## src/rtl/pattern_sequencer_if.sv

```systemverilog
// Byte stream from the pattern sequencer to the output serializer.
// The master drives data/valid/last and the consumer answers with ready.
interface pattern_sequencer_if;
    logic [7:0] out_byte;
    logic       out_valid;
    logic       out_ready;
    logic       out_last;

    modport master (output out_byte, output out_valid, output out_last, input out_ready);
    modport slave  (input out_byte, input out_valid, input out_last, output out_ready);
endinterface

```

## src/rtl/pattern_sequencer.sv

```systemverilog
// Pattern playback: walks the sequence entries, reads bytes from the pattern buffers and streams them out.
// Optional handshake counter output bytes_sent is built when PATSEQ_BYTECNT_EN is defined.
//
// state | meaning
// IDLE  | waiting for start
// ENTRY | load buffer index and repeat count of the current entry
// FETCH | read-wait cycle; byte captured at end of cycle
// EMIT  | byte presented on the stream until accepted
module pattern_sequencer #(
    parameter int NFIELDS = 27,
    parameter int NSEQ    = 3,
    parameter int FIELD_W = 5,
    parameter int BUF_W   = 3
) (
    input  logic                sclk,
    input  logic                reset,
    input  logic                start,
    input  logic                stop,
    input  logic                loop,
    input  logic [8*NSEQ-1:0]   seq_in,
    input  logic [7:0]          field_byte,
    output logic [BUF_W-1:0]    bufp,
    output logic [FIELD_W-1:0]  fieldp,
    output logic                busy,
    output logic                done,
`ifdef PATSEQ_BYTECNT_EN
    output logic [15:0]         bytes_sent,
`endif
    pattern_sequencer_if.master out_if
);

    localparam int SEQ_W = (NSEQ > 1) ? $clog2(NSEQ) : 1;

    typedef enum logic [1:0] {S_IDLE, S_ENTRY, S_FETCH, S_EMIT} state_t;

    state_t             state_q, state_d;
    logic [SEQ_W-1:0]   seq_idx_q, seq_idx_d;
    logic [3:0]         rep_cnt_q, rep_cnt_d;
    logic [BUF_W-1:0]   bufp_q, bufp_d;
    logic [FIELD_W-1:0] fieldp_q, fieldp_d;
    logic [7:0]         out_byte_q, out_byte_d;
    logic               done_q, done_d;
    logic               stop_pend_q, stop_pend_d;

    logic [7:0] entry;
    logic       hs;
    logic       last_field;
    logic       terminal;

    always_comb begin
        entry = 8'h00;
        for (int i = 0; i < NSEQ; i++) begin
            if (seq_idx_q == SEQ_W'(i)) entry = seq_in[8*i +: 8];
        end
    end

    assign hs         = (state_q == S_EMIT) && out_if.out_ready;
    assign last_field = (fieldp_q == FIELD_W'(NFIELDS - 1));
    assign terminal   = entry[7] || (seq_idx_q == SEQ_W'(NSEQ - 1));

    always_comb begin
        state_d     = state_q;
        seq_idx_d   = seq_idx_q;
        rep_cnt_d   = rep_cnt_q;
        bufp_d      = bufp_q;
        fieldp_d    = fieldp_q;
        out_byte_d  = out_byte_q;
        done_d      = 1'b0;
        stop_pend_d = stop_pend_q;
        case (state_q)
            S_IDLE: begin
                if (start && !stop) begin
                    seq_idx_d = '0;
                    state_d   = S_ENTRY;
                end
            end
            S_ENTRY: begin
                if (stop) begin
                    state_d = S_IDLE;
                end else begin
                    bufp_d    = entry[BUF_W-1:0];
                    rep_cnt_d = entry[6:3];
                    fieldp_d  = '0;
                    state_d   = S_FETCH;
                end
            end
            S_FETCH: begin
                if (stop) begin
                    state_d = S_IDLE;
                end else begin
                    out_byte_d = field_byte;
                    state_d    = S_EMIT;
                end
            end
            S_EMIT: begin
                // A stop seen while stalled is remembered so valid is never withdrawn.
                if (stop) stop_pend_d = 1'b1;
                if (hs) begin
                    stop_pend_d = 1'b0;
                    if (stop || stop_pend_q) begin
                        state_d = S_IDLE;
                    end else if (!last_field) begin
                        fieldp_d = fieldp_q + FIELD_W'(1);
                        state_d  = S_FETCH;
                    end else if (rep_cnt_q != 4'd0) begin
                        rep_cnt_d = rep_cnt_q - 4'd1;
                        fieldp_d  = '0;
                        state_d   = S_FETCH;
                    end else if (terminal) begin
                        if (loop) begin
                            seq_idx_d = '0;
                            state_d   = S_ENTRY;
                        end else begin
                            done_d  = 1'b1;
                            state_d = S_IDLE;
                        end
                    end else begin
                        seq_idx_d = seq_idx_q + SEQ_W'(1);
                        state_d   = S_ENTRY;
                    end
                end
            end
            default: state_d = S_IDLE;
        endcase
    end

    always_ff @(posedge sclk) begin
        if (reset) begin
            state_q     <= S_IDLE;
            seq_idx_q   <= '0;
            rep_cnt_q   <= '0;
            bufp_q      <= '0;
            fieldp_q    <= '0;
            out_byte_q  <= '0;
            done_q      <= 1'b0;
            stop_pend_q <= 1'b0;
        end else begin
            state_q     <= state_d;
            seq_idx_q   <= seq_idx_d;
            rep_cnt_q   <= rep_cnt_d;
            bufp_q      <= bufp_d;
            fieldp_q    <= fieldp_d;
            out_byte_q  <= out_byte_d;
            done_q      <= done_d;
            stop_pend_q <= stop_pend_d;
        end
    end

    assign bufp             = bufp_q;
    assign fieldp           = fieldp_q;
    assign busy             = (state_q != S_IDLE);
    assign done             = done_q;
    assign out_if.out_byte  = out_byte_q;
    assign out_if.out_valid = (state_q == S_EMIT);
    assign out_if.out_last  = (state_q == S_EMIT) && last_field && (rep_cnt_q == 4'd0) && terminal;

`ifdef PATSEQ_BYTECNT_EN
    logic [15:0] byte_cnt_q, byte_cnt_d;

    always_comb begin
        byte_cnt_d = byte_cnt_q;
        if ((state_q == S_IDLE) && start && !stop) begin
            byte_cnt_d = '0;
        end else if (hs && (byte_cnt_q != 16'hFFFF)) begin
            byte_cnt_d = byte_cnt_q + 16'd1;
        end
    end

    always_ff @(posedge sclk) begin
        if (reset) byte_cnt_q <= '0;
        else       byte_cnt_q <= byte_cnt_d;
    end

    assign bytes_sent = byte_cnt_q;
`endif

endmodule

```

## src/flat_wrapper.sv

```systemverilog
// flat-port wrapper written by rule: the top's interface ports become plain ports
module pattern_sequencer_flat 
#(
    parameter int NFIELDS = 27,
    parameter int NSEQ    = 3,
    parameter int FIELD_W = 5,
    parameter int BUF_W   = 3
)
  (sclk, reset, start, stop, loop, seq_in, field_byte, bufp, fieldp, busy, done, out_if_out_byte, out_if_out_valid, out_if_out_last, out_if_out_ready);
  pattern_sequencer_if out_if_i ();
  input  logic sclk;
  input  logic reset;
  input  logic start;
  input  logic stop;
  input  logic loop;
  input  logic [8*NSEQ-1:0] seq_in;
  input  logic [7:0] field_byte;
  output logic [BUF_W-1:0] bufp;
  output logic [FIELD_W-1:0] fieldp;
  output logic busy;
  output logic done;
  output wire logic [$bits(out_if_i.out_byte)-1:0] out_if_out_byte;
  output wire logic [$bits(out_if_i.out_valid)-1:0] out_if_out_valid;
  output wire logic [$bits(out_if_i.out_last)-1:0] out_if_out_last;
  input wire logic [$bits(out_if_i.out_ready)-1:0] out_if_out_ready;
  assign out_if_out_byte = out_if_i.out_byte;
  assign out_if_out_valid = out_if_i.out_valid;
  assign out_if_out_last = out_if_i.out_last;
  assign out_if_i.out_ready = out_if_out_ready;
  pattern_sequencer #(.NFIELDS(NFIELDS), .NSEQ(NSEQ), .FIELD_W(FIELD_W), .BUF_W(BUF_W)) u_core (.sclk(sclk), .reset(reset), .start(start), .stop(stop), .loop(loop), .seq_in(seq_in), .field_byte(field_byte), .bufp(bufp), .fieldp(fieldp), .busy(busy), .done(done), .out_if(out_if_i));
endmodule
```

## config.mk

```make
export PLATFORM = asap7
export DESIGN_NAME = pattern_sequencer_flat
export DESIGN_NICKNAME = d
export VERILOG_FILES = /design/src/rtl/pattern_sequencer_if.sv /design/src/rtl/pattern_sequencer.sv /design/src/flat_wrapper.sv
export SDC_FILE = /design/constraint.sdc
export NUM_CORES = 1
export LEC_CHECK = 0
export BUFFER_PORTS_ARGS = -buffer_cell BUFx4_ASAP7_75t_R
export CAP_MARGIN = 20
export CORE_MARGIN = 1.5
export CORE_UTILIZATION = 30
export CORNER = BC
export DETAILED_ROUTE_END_ITERATION = 16
export GPL_TIMING_DRIVEN = 0
export PLACE_DENSITY_LB_ADDON = 0.05
export SYNTH_ARGS = -nofsm -noshare
export SYNTH_HDL_FRONTEND = slang
export SYNTH_SLANG_ARGS = --single-unit
```

## constraint.sdc

```tcl
# times in ps, capacitances in fF
create_clock -name sclk -period 240 [get_ports sclk]
set_clock_uncertainty 20 [all_clocks]
set_input_delay 24 -clock sclk [delete_from_list [all_inputs] [get_ports sclk]]
set_output_delay 24 -clock sclk [all_outputs]
set_load 1 [all_outputs]
```

# Word-level counts from Yosys, hierarchy flattened
# Index checks and enable logic that the tools add are counted.
[totals] regBits=26 inputBits=38 output_inout_bits=20
[classes] mux=36 n_reduce_logical=24 add_sub_neg=3 eq_ne=15 bitwise=5
[op_table] operator="$mux W2" n=14
[op_table] operator="$mux W5" n=5
[op_table] operator="$mux W8" n=3
[op_table] operator="$mux W4" n=5
[op_table] operator="$pmux W5 S2" n=1
[op_table] operator="$ne A2 B1 Y1 const B" n=4
[op_table] operator="$pmux W2 S4" n=1
[op_table] operator="$pmux W4 S2" n=1
[op_table] operator="$reduce_and A2 Y1" n=4
[op_table] operator="$reduce_bool A2 Y1" n=4
[op_table] operator="$reduce_and A7 Y1" n=1
[op_table] operator="$reduce_or A7 Y1" n=1
[op_table] operator="$eq A2 B2 Y1 const B" n=3
[op_table] operator="$ne A2 B2 Y1 const B" n=3
[op_table] operator="$ne A3 B3 Y1 const B" n=2
[op_table] operator="$reduce_and A6 Y1" n=1
[op_table] operator="$add A5 B1 Y5 const B" n=1
[op_table] operator="$eq A5 B5 Y1 const B" n=1
[op_table] operator="$logic_and A1 B1 Y1" n=5
[op_table] operator="$mux W1" n=5
[op_table] operator="$not A1 Y1" n=5
[op_table] operator="$reduce_and A5 Y1" n=1
[op_table] operator="$eq A2 B1 Y1 const B" n=2
[op_table] operator="$logic_not A2 Y1" n=2
[op_table] operator="other kinds (7)" n=8

# Longest topological paths before layout
# Gate-level depths: netlist of the first run.
[depth] depth_word=11 mapped_depth=7 mapped_depth_nobuf=5

# Worst setup path before layout of the first run
# No wires, ideal clock.
[synth_path] kind="register -> register" start="register u_core.rep_cnt_q[0]" end="register u_core.seq_idx_q[1]" path_buffers=0 arrival_time_ps=180.2 path_stages_with_launch=6 required_ps=205.0 period_less_slack_ps=215.2 slack_ps=24.8 cell_sequence="DFFHQNx1 > AND4x1 > AND5x2 > AO32x2 > AND5x2 > AO21x2"
[synth_between] elab_chain_len=3
[synth_lines] item="start, declared" line="pattern_sequencer.sv:38" text="logic [3:0] rep_cnt_q, rep_cnt_d;"
[synth_lines] item="start signal, assigned" line="pattern_sequencer.sv:140" text="rep_cnt_q <= rep_cnt_d;"
[synth_lines] item="$reduce_bool A4 Y1" line="pattern_sequencer.sv:105" text="end else if (rep_cnt_q != 4'd0) begin"
[synth_lines] item="$ne A2 B2 Y1 (no line)"
[synth_lines] item="$reduce_and A7 Y1 (no line)"
[synth_lines] item="end signal, assigned" line="pattern_sequencer.sv:139" text="seq_idx_q <= seq_idx_d;"
[synth_lines] item="end, declared" line="pattern_sequencer.sv:37" text="logic [SEQ_W-1:0] seq_idx_q, seq_idx_d;"
# No other way between the ends.
# A chain may end at the register's enable or synchronous reset.

# Worst setup path after layout of the first run
[layout_path] start="register u_core.rep_cnt_q[2]" end="output port out_if_out_last"
[layout_between] elab_chain_len=3
[layout_lines] item="$logic_not A4 Y1" line="pattern_sequencer.sv:155" text="assign out_if.out_last = (state_q == S_EMIT) && last_field && (rep_cnt_q == 4'd0) && terminal;"
[layout_lines] item="$logic_and A1 B1 Y1 (2 in a row)" line="pattern_sequencer.sv:155"
[layout_lines] item="end, declared" line="flat_wrapper.sv:24" text="output wire logic [$bits(out_if_i.out_last)-1:0] out_if_out_last;"
# No other way between the ends.

==> run metrics, run 1 <==
status finished, final reports clean; Yosys top cell area share 0.325; Syn Inst Count 197; drt wl/cell 1.66 um; # setup viols final 0; layout cell share with drive strength beyond 1 0.535; Die ar. 140 um^2; sw frac 0.282; post-layout util 0.453; chip width 11.8 um; DR DRC count 0; CTS root buf BUFx2; clock slew at reported path FFs 38 ps; DPL Wire Length 455 um; Antenna Nets Post-Route 0; CP required 196 ps; CTS sink cnt 26; Layout area overhead 47.6%; Yosys top cell by area DFFHQNx1; Antenna Diode Count 0; Post-Syn Area 23.4 um^2; crit path kind register to output pin; final instance area 34.5 um^2; Final GP Congestion 0.522; hold path depth 4; Detailed Route WL 600 um; number of global-route vias before repair 2201; Core Area 76.0 um^2; Critical Path Sink Type output pin; Fill cells 439; setup_tns 0 ps; largest net degree at the start of global routing 16; CP max FO 2; CTS Buf Count 3; Net Count, Synth 235; CTS tree done; row cnt 32; global-route wire length before repair 961 um; sequential share of the synthesized area 0.325; nets 336; total of max-cap violations 0; top-count cell post-synth INVx1; unrepaired setup endpoints after global routing false; Port Buffers 56; Die Y 11.8 um; Leak 22.6 nW; Synth Flop Type DFFHQNx1; Non-Filler Instances 361; P_sw 101 uW; Worst Tran Pin Value 47.7 ps; Slew headroom 0.851; P_int 258 uW; I/O Pins 58; Seq cells post-synth 26; worst hold slack 4.07 ps; Seq pwr share 0.500; Peak supply drop 0.00268 V; Tmin final 233 ps; first-pass iteration count of the detailed router 3; routed vias/inst 5.86; Final Max Slew Viols 0; Power Density 10400 mW/mm^2; CP startpoint kind register; Avg Synthesized Cell Area 0.119 um^2; Post-synth top cells INVx1, DFFHQNx1, AO21x1; Worst Reg-to-Reg Cells 6; Comb power frac 0.291; synth warn 1; Global Route Usage Sum 0.0530; DR iter-0 viols 23; ys async rst share 0; largest cells by area after synthesis DFFHQNx1, OA211x2, AO21x1; detailed-route via count 2116; f_max 4.29 GHz; HP Class input port to register; CTS H-Tree Depth 1; placed inst area 30.9 um^2; Netlist cell types 31; WP data arrival 189 ps; DP Cell Count 317; endpoints failing hold 0; maximum buffer depth of the clock tree 2; Tcrit/Tclk final 0.971; clock share of power 0.209; Clk Latency, worst-skew pair 39 ps; grt ovf 0; Initial Util 0.307
-- kinds of logic after synthesis --
kind of cell | synth area share
compound gates | 0.314
buf+inv | 0.0974
flops | 0.325
simple gates | 0.264
-- flip-flops by register name, summed over array words and instances, names as in the netlist --
signal / flops
u_core.out_if.out_byte: 8
u_core.fieldp: 5
u_core.rep_cnt_q: 4
u_core.bufp: 3
u_core.seq_idx_q: 2
u_core.state_q: 2
u_core.done: 1
u_core.stop_pend_q: 1
-- critical path: stages, from the launching register on --
cell and delay, ps:
DFFHQNx1 44, AND4x1 29, AND5x2 27, OA211x2 21
AND2x2 16, BUFx4f 12
-- path summary, 6_finish.rpt --
path,from,end,slack (ps)
max,u_core.rep_cnt_q[2]$_SDFFE_PP0P_,out_if_out_last,7
min,seq_in[10],u_core.bufp[2]$_SDFFE_PP0P_,4
max reg2reg,u_core.rep_cnt_q[2]$_SDFFE_PP0P_,u_core.seq_idx_q[1]$_SDFFE_PP0P_,20
min reg2reg,u_core.fieldp[4]$_SDFFE_PP0P_,u_core.fieldp[4]$_SDFFE_PP0P_,24
-- power groups by stage --
| stage | Clock (mW) | Sequential (mW) | Combinational (mW) |
|---|---|---|---|
| detailed placement | 0 | 0.186 | 0.0881 |
| CTS | 0.0773 | 0.180 | 0.102 |
| global route | 0.0819 | 0.180 | 0.110 |
| finish | 0.0752 | 0.179 | 0.104 |
| floorplan | 0 | 0.186 | 0.0513 |
| global placement | 0 | 0.186 | 0.0884 |
-- area by class of cell --
cell class / instances / area [um^2] / area share
well taps: 64 / 1.87 / 0.0541
multi-input cells: 128 / 13.6 / 0.393
plain buffers: 11 / 0.919 / 0.0266
flip-flops and latches: 26 / 7.61 / 0.221
inverters: 32 / 1.44 / 0.0419
clock buffers: 3 / 0.219 / 0.00634
repair buffers: 96 / 8.79 / 0.255
clock inverters: 1 / 0.0729 / 0.00211
-- placed cells by master (no fill, tap or decap), types with 10 or more instances in the layout --
| cell type | netlist | layout |
|---|---|---|
| AO21x1 | 17 | 17 |
| INVx1 | 30 | 29 |
| NAND2x1 | 15 | 15 |
| OA211x2 | 13 | 13 |
| DFFHQNx1 | 26 | 24 |
| BUFx3 | 3 | 13 |
| OR3x1 | 10 | 10 |
| AND2x2 | 12 | 12 |
| BUFx2 | 8 | 40 |
| BUFx4 | 0 | 55 |
-- per-layer routing --
metal | global-route usage | wire length [um]
M7 | 0 | 0
M6 | 0 | 0
M5 | 0.0271 | 56
M4 | 0.0156 | 36
M3 | 0.101 | 269
M2 | 0.116 | 238
-- stage by stage --
stage | total power [mW] | setup slack (ps)
2_1_floorplan | 0.237 | 24.8
3_3_place_gp | 0.275 | 15.9
3_5_place_dp | 0.274 | 15.6
4_1_cts | 0.359 | 2.66
5_1_grt | 0.372 | 1.61
6_report | 0.359 | 6.96
-- what timing repair did --
action | CTS | global route
setup endpoints to repair | 1 | 1
pin swaps | 3 | 2
hold buffers | 29 | 1
setup buffers | 5 | 5
endpoints found under the hold margin | 18 | 1
resized for setup | 6 | 1
(Power assumes the default switching activity.)
==> run 2, diff against run 1 <==
CELL_PAD_IN_SITES_DETAIL_PLACEMENT = 1   (was not set)
CELL_PAD_IN_SITES_GLOBAL_PLACEMENT = 2   (was not set)
==> run metrics, run 2 (synthesis gave the netlist of run 1 again) <==
status finished, final reports clean; drt wl/cell 1.80 um (+8.5%); layout cell share with drive strength beyond 1 0.517 (-0.0182); CP max stage delay 50 ps (+6 ps); crit path max-delay cell type DFFHQNx1; M4 WL 36 um (unchanged); CTS root buf BUFx2; hold path depth 4 (unchanged); WL M3 294 um (+9.3%); CTS Buf Count 3 (unchanged); detailed-route via count 2101 (-0.71%); CTS tree done; Worst Tran Pin Value 47.5 ps (-0.277 ps); placed inst area 30.9 um^2 (unchanged); row cnt 32 (unchanged); M2 Routed Length 263 um (+11%); P_sw 100 uW (-0.87%); endpoints failing hold 0 (unchanged); Peak supply drop 0.00241 V (-10%); hold path endpoint u_core.state_q[0]$_SDFFE_PP0P_; reg2reg start u_core.rep_cnt_q[1]$_SDFFE_PP0P_; largest net degree at the start of global routing 16 (unchanged); number of global-route vias before repair 2135 (-3.0%); Final GP Congestion 0.508 (-2.6%); CP startpoint kind register; Detailed Route WL 642 um (+7.0%); Leak 21.9 nW (-3.0%); nets 331 (-1.5%); unrepaired setup endpoints after global routing true; maximum buffer depth of the clock tree 2 (unchanged); worst r2r dst u_core.seq_idx_q[1]$_SDFFE_PP0P_; DPL Wire Length 479 um (+5.3%); Hold Crit Start out_if_out_ready; CP required 196 ps (about the same); grt ovf 0 (unchanged); Global Route Usage Sum 0.0561 (+0.00312); most common cell after layout, fill and taps aside BUFx4; Antenna Diode Count 0 (unchanged); total of max-cap violations 0 (unchanged); Antenna Nets Post-Route 0 (unchanged); max reg flops 8 (unchanged); Power Density 10500 mW/mm^2 (+0.59%); WP data arrival 195 ps (+6 ps); final instance area 34.1 um^2 (-1.2%); global-route wire length before repair 1010 um (+4.9%); routed vias/inst 5.90 (+0.69%); Critical Path Sink Type output pin; CTS sink cnt 26 (unchanged); chip width 11.8 um (unchanged); Clk Latency, worst-skew pair 39 ps (about the same); DR iter-0 viols 19 (-17%); WP buf/inv 1 (unchanged); Worst Reg-to-Reg Cells 7 (+1); crit path kind register to output pin; Port Buffers 56 (unchanged); Core Area 76.0 um^2 (unchanged); CTS H-Tree Depth 1 (unchanged); Layout area overhead 45.8%; clock share of power 0.209 (about the same); first-pass iteration count of the detailed router 2 (-1); Die Y 11.8 um (unchanged); commonest non-fill, non-tap cells in the layout BUFx4, BUFx2, INVx1; Final Max Slew Viols 0 (unchanged); HP Class input port to register; I/O Pins 58 (unchanged); f_max 4.19 GHz (-2.3%); post-layout util 0.448 (-0.00556); CP max FO 4 (+2); Fill cells 545 (+24%); Die ar. 140 um^2 (unchanged); Seq pwr share 0.504 (+0.004); Tmin final 239 ps (+5.55 ps); Slew headroom 0.852 (+0.000864); # setup viols final 0 (unchanged); DR DRC count 0 (unchanged); FF/Latch Area 7.60 um^2 (-0.19%); Comb power frac 0.286 (-0.005); Initial Util 0.307 (unchanged); Crit path max-delay family simple AND/OR/NAND/NOR gates; Power Total 357 uW (-0.64%); flop2flop setup slack 3 ps (-17 ps); clock slew at reported path FFs 35 ps (-2 ps); P_int 256 uW (-0.55%); CP Cell Sequence AND4x1 > AND5x2 > OA211x2 > AND2x4 > BUFx6f; sw frac 0.281 (-0.000637); multi-input logic area 13.6 um^2 (unchanged); Tcrit/Tclk final 0.994 (+0.0231)
-- run 2: cell types whose count changed in the layout (fill, tap and decap cells not counted), sizes merged --
| cell | delta |
|---|---|
| BUF | -5 |
-- run 2: worst max-delay path by stage --
stage                                            end  depth (start not counted)                             start
floorplan           u_core.seq_idx_q[1]$_SDFFE_PP0P_                          5  u_core.rep_cnt_q[0]$_SDFFE_PP0P_
global placement    u_core.seq_idx_q[1]$_SDFFE_PP0P_                          5  u_core.rep_cnt_q[0]$_SDFFE_PP0P_
detailed placement  u_core.seq_idx_q[1]$_SDFFE_PP0P_                          5  u_core.rep_cnt_q[0]$_SDFFE_PP0P_
CTS                                  out_if_out_last                          5  u_core.rep_cnt_q[1]$_SDFFE_PP0P_
global route                         out_if_out_last                          5  u_core.rep_cnt_q[1]$_SDFFE_PP0P_
finish                               out_if_out_last                          5  u_core.rep_cnt_q[1]$_SDFFE_PP0P_
-- run 2: what timing repair did --
item,in CTS,in global routing
endpoints found under the setup margin,1,2
pin swaps,3,1
hold endpoints to repair,18,0
hold buffers,29,0
setup buffers,4,2
gates resized for setup,6,0
-- run 2: cell type report --
cell class / count / share of cell area
multi-input combinational: 128 / 0.398
timing repair buffer: 91 / 0.247
sequential: 26 / 0.223
tap: 64 / 0.0548
inverter: 32 / 0.0420
buffer: 11 / 0.0270
clock buffer: 3 / 0.00642
clock inverter: 1 / 0.00214
-- run 2: power groups by stage --
stage	clock [mW]	sequential [mW]	combinational [mW]
global route	0.0798	0.181	0.107
detailed placement	0	0.186	0.0884
floorplan	0	0.186	0.0513
finish	0.0746	0.180	0.102
global placement	0	0.186	0.0884
CTS	0.0770	0.180	0.101
-- run 2: per-stage QoR --
stage / hold slack (ps) / std cells / setup TNS, ps / worst slack (ps)
finish: 2.53 / 356 / 0 / 1.41
global route: 1.57 / 356 / -3.86 / -3.67
CTS: 0.803 / 354 / 0 / 0.102
detailed placement: 20.8 / 317 / 0 / 15.6
global placement: 20.2 / 317 / 0 / 16.1
floorplan: 6.76 / 197 / 0 / 24.8
-- run 2: per-layer routing --
layer	vias to the layer above	part of all wire	track usage
M7	-	0	0
M6	0	0	0
M5	0	0.075	0.0224
M4	35	0.056	0.0153
M3	90	0.46	0.112
M2	1095	0.41	0.124
M1	881	-	-
-- run 2: worst reg2reg max path: stages (launching register included) --
cell and delay (ps):
DFFHQNx1 50, AND4x1 31, AND5x2 27, BUFx3 15
BUFx3 15, AO32x2 26, AND5x2 30, AO21x2 16
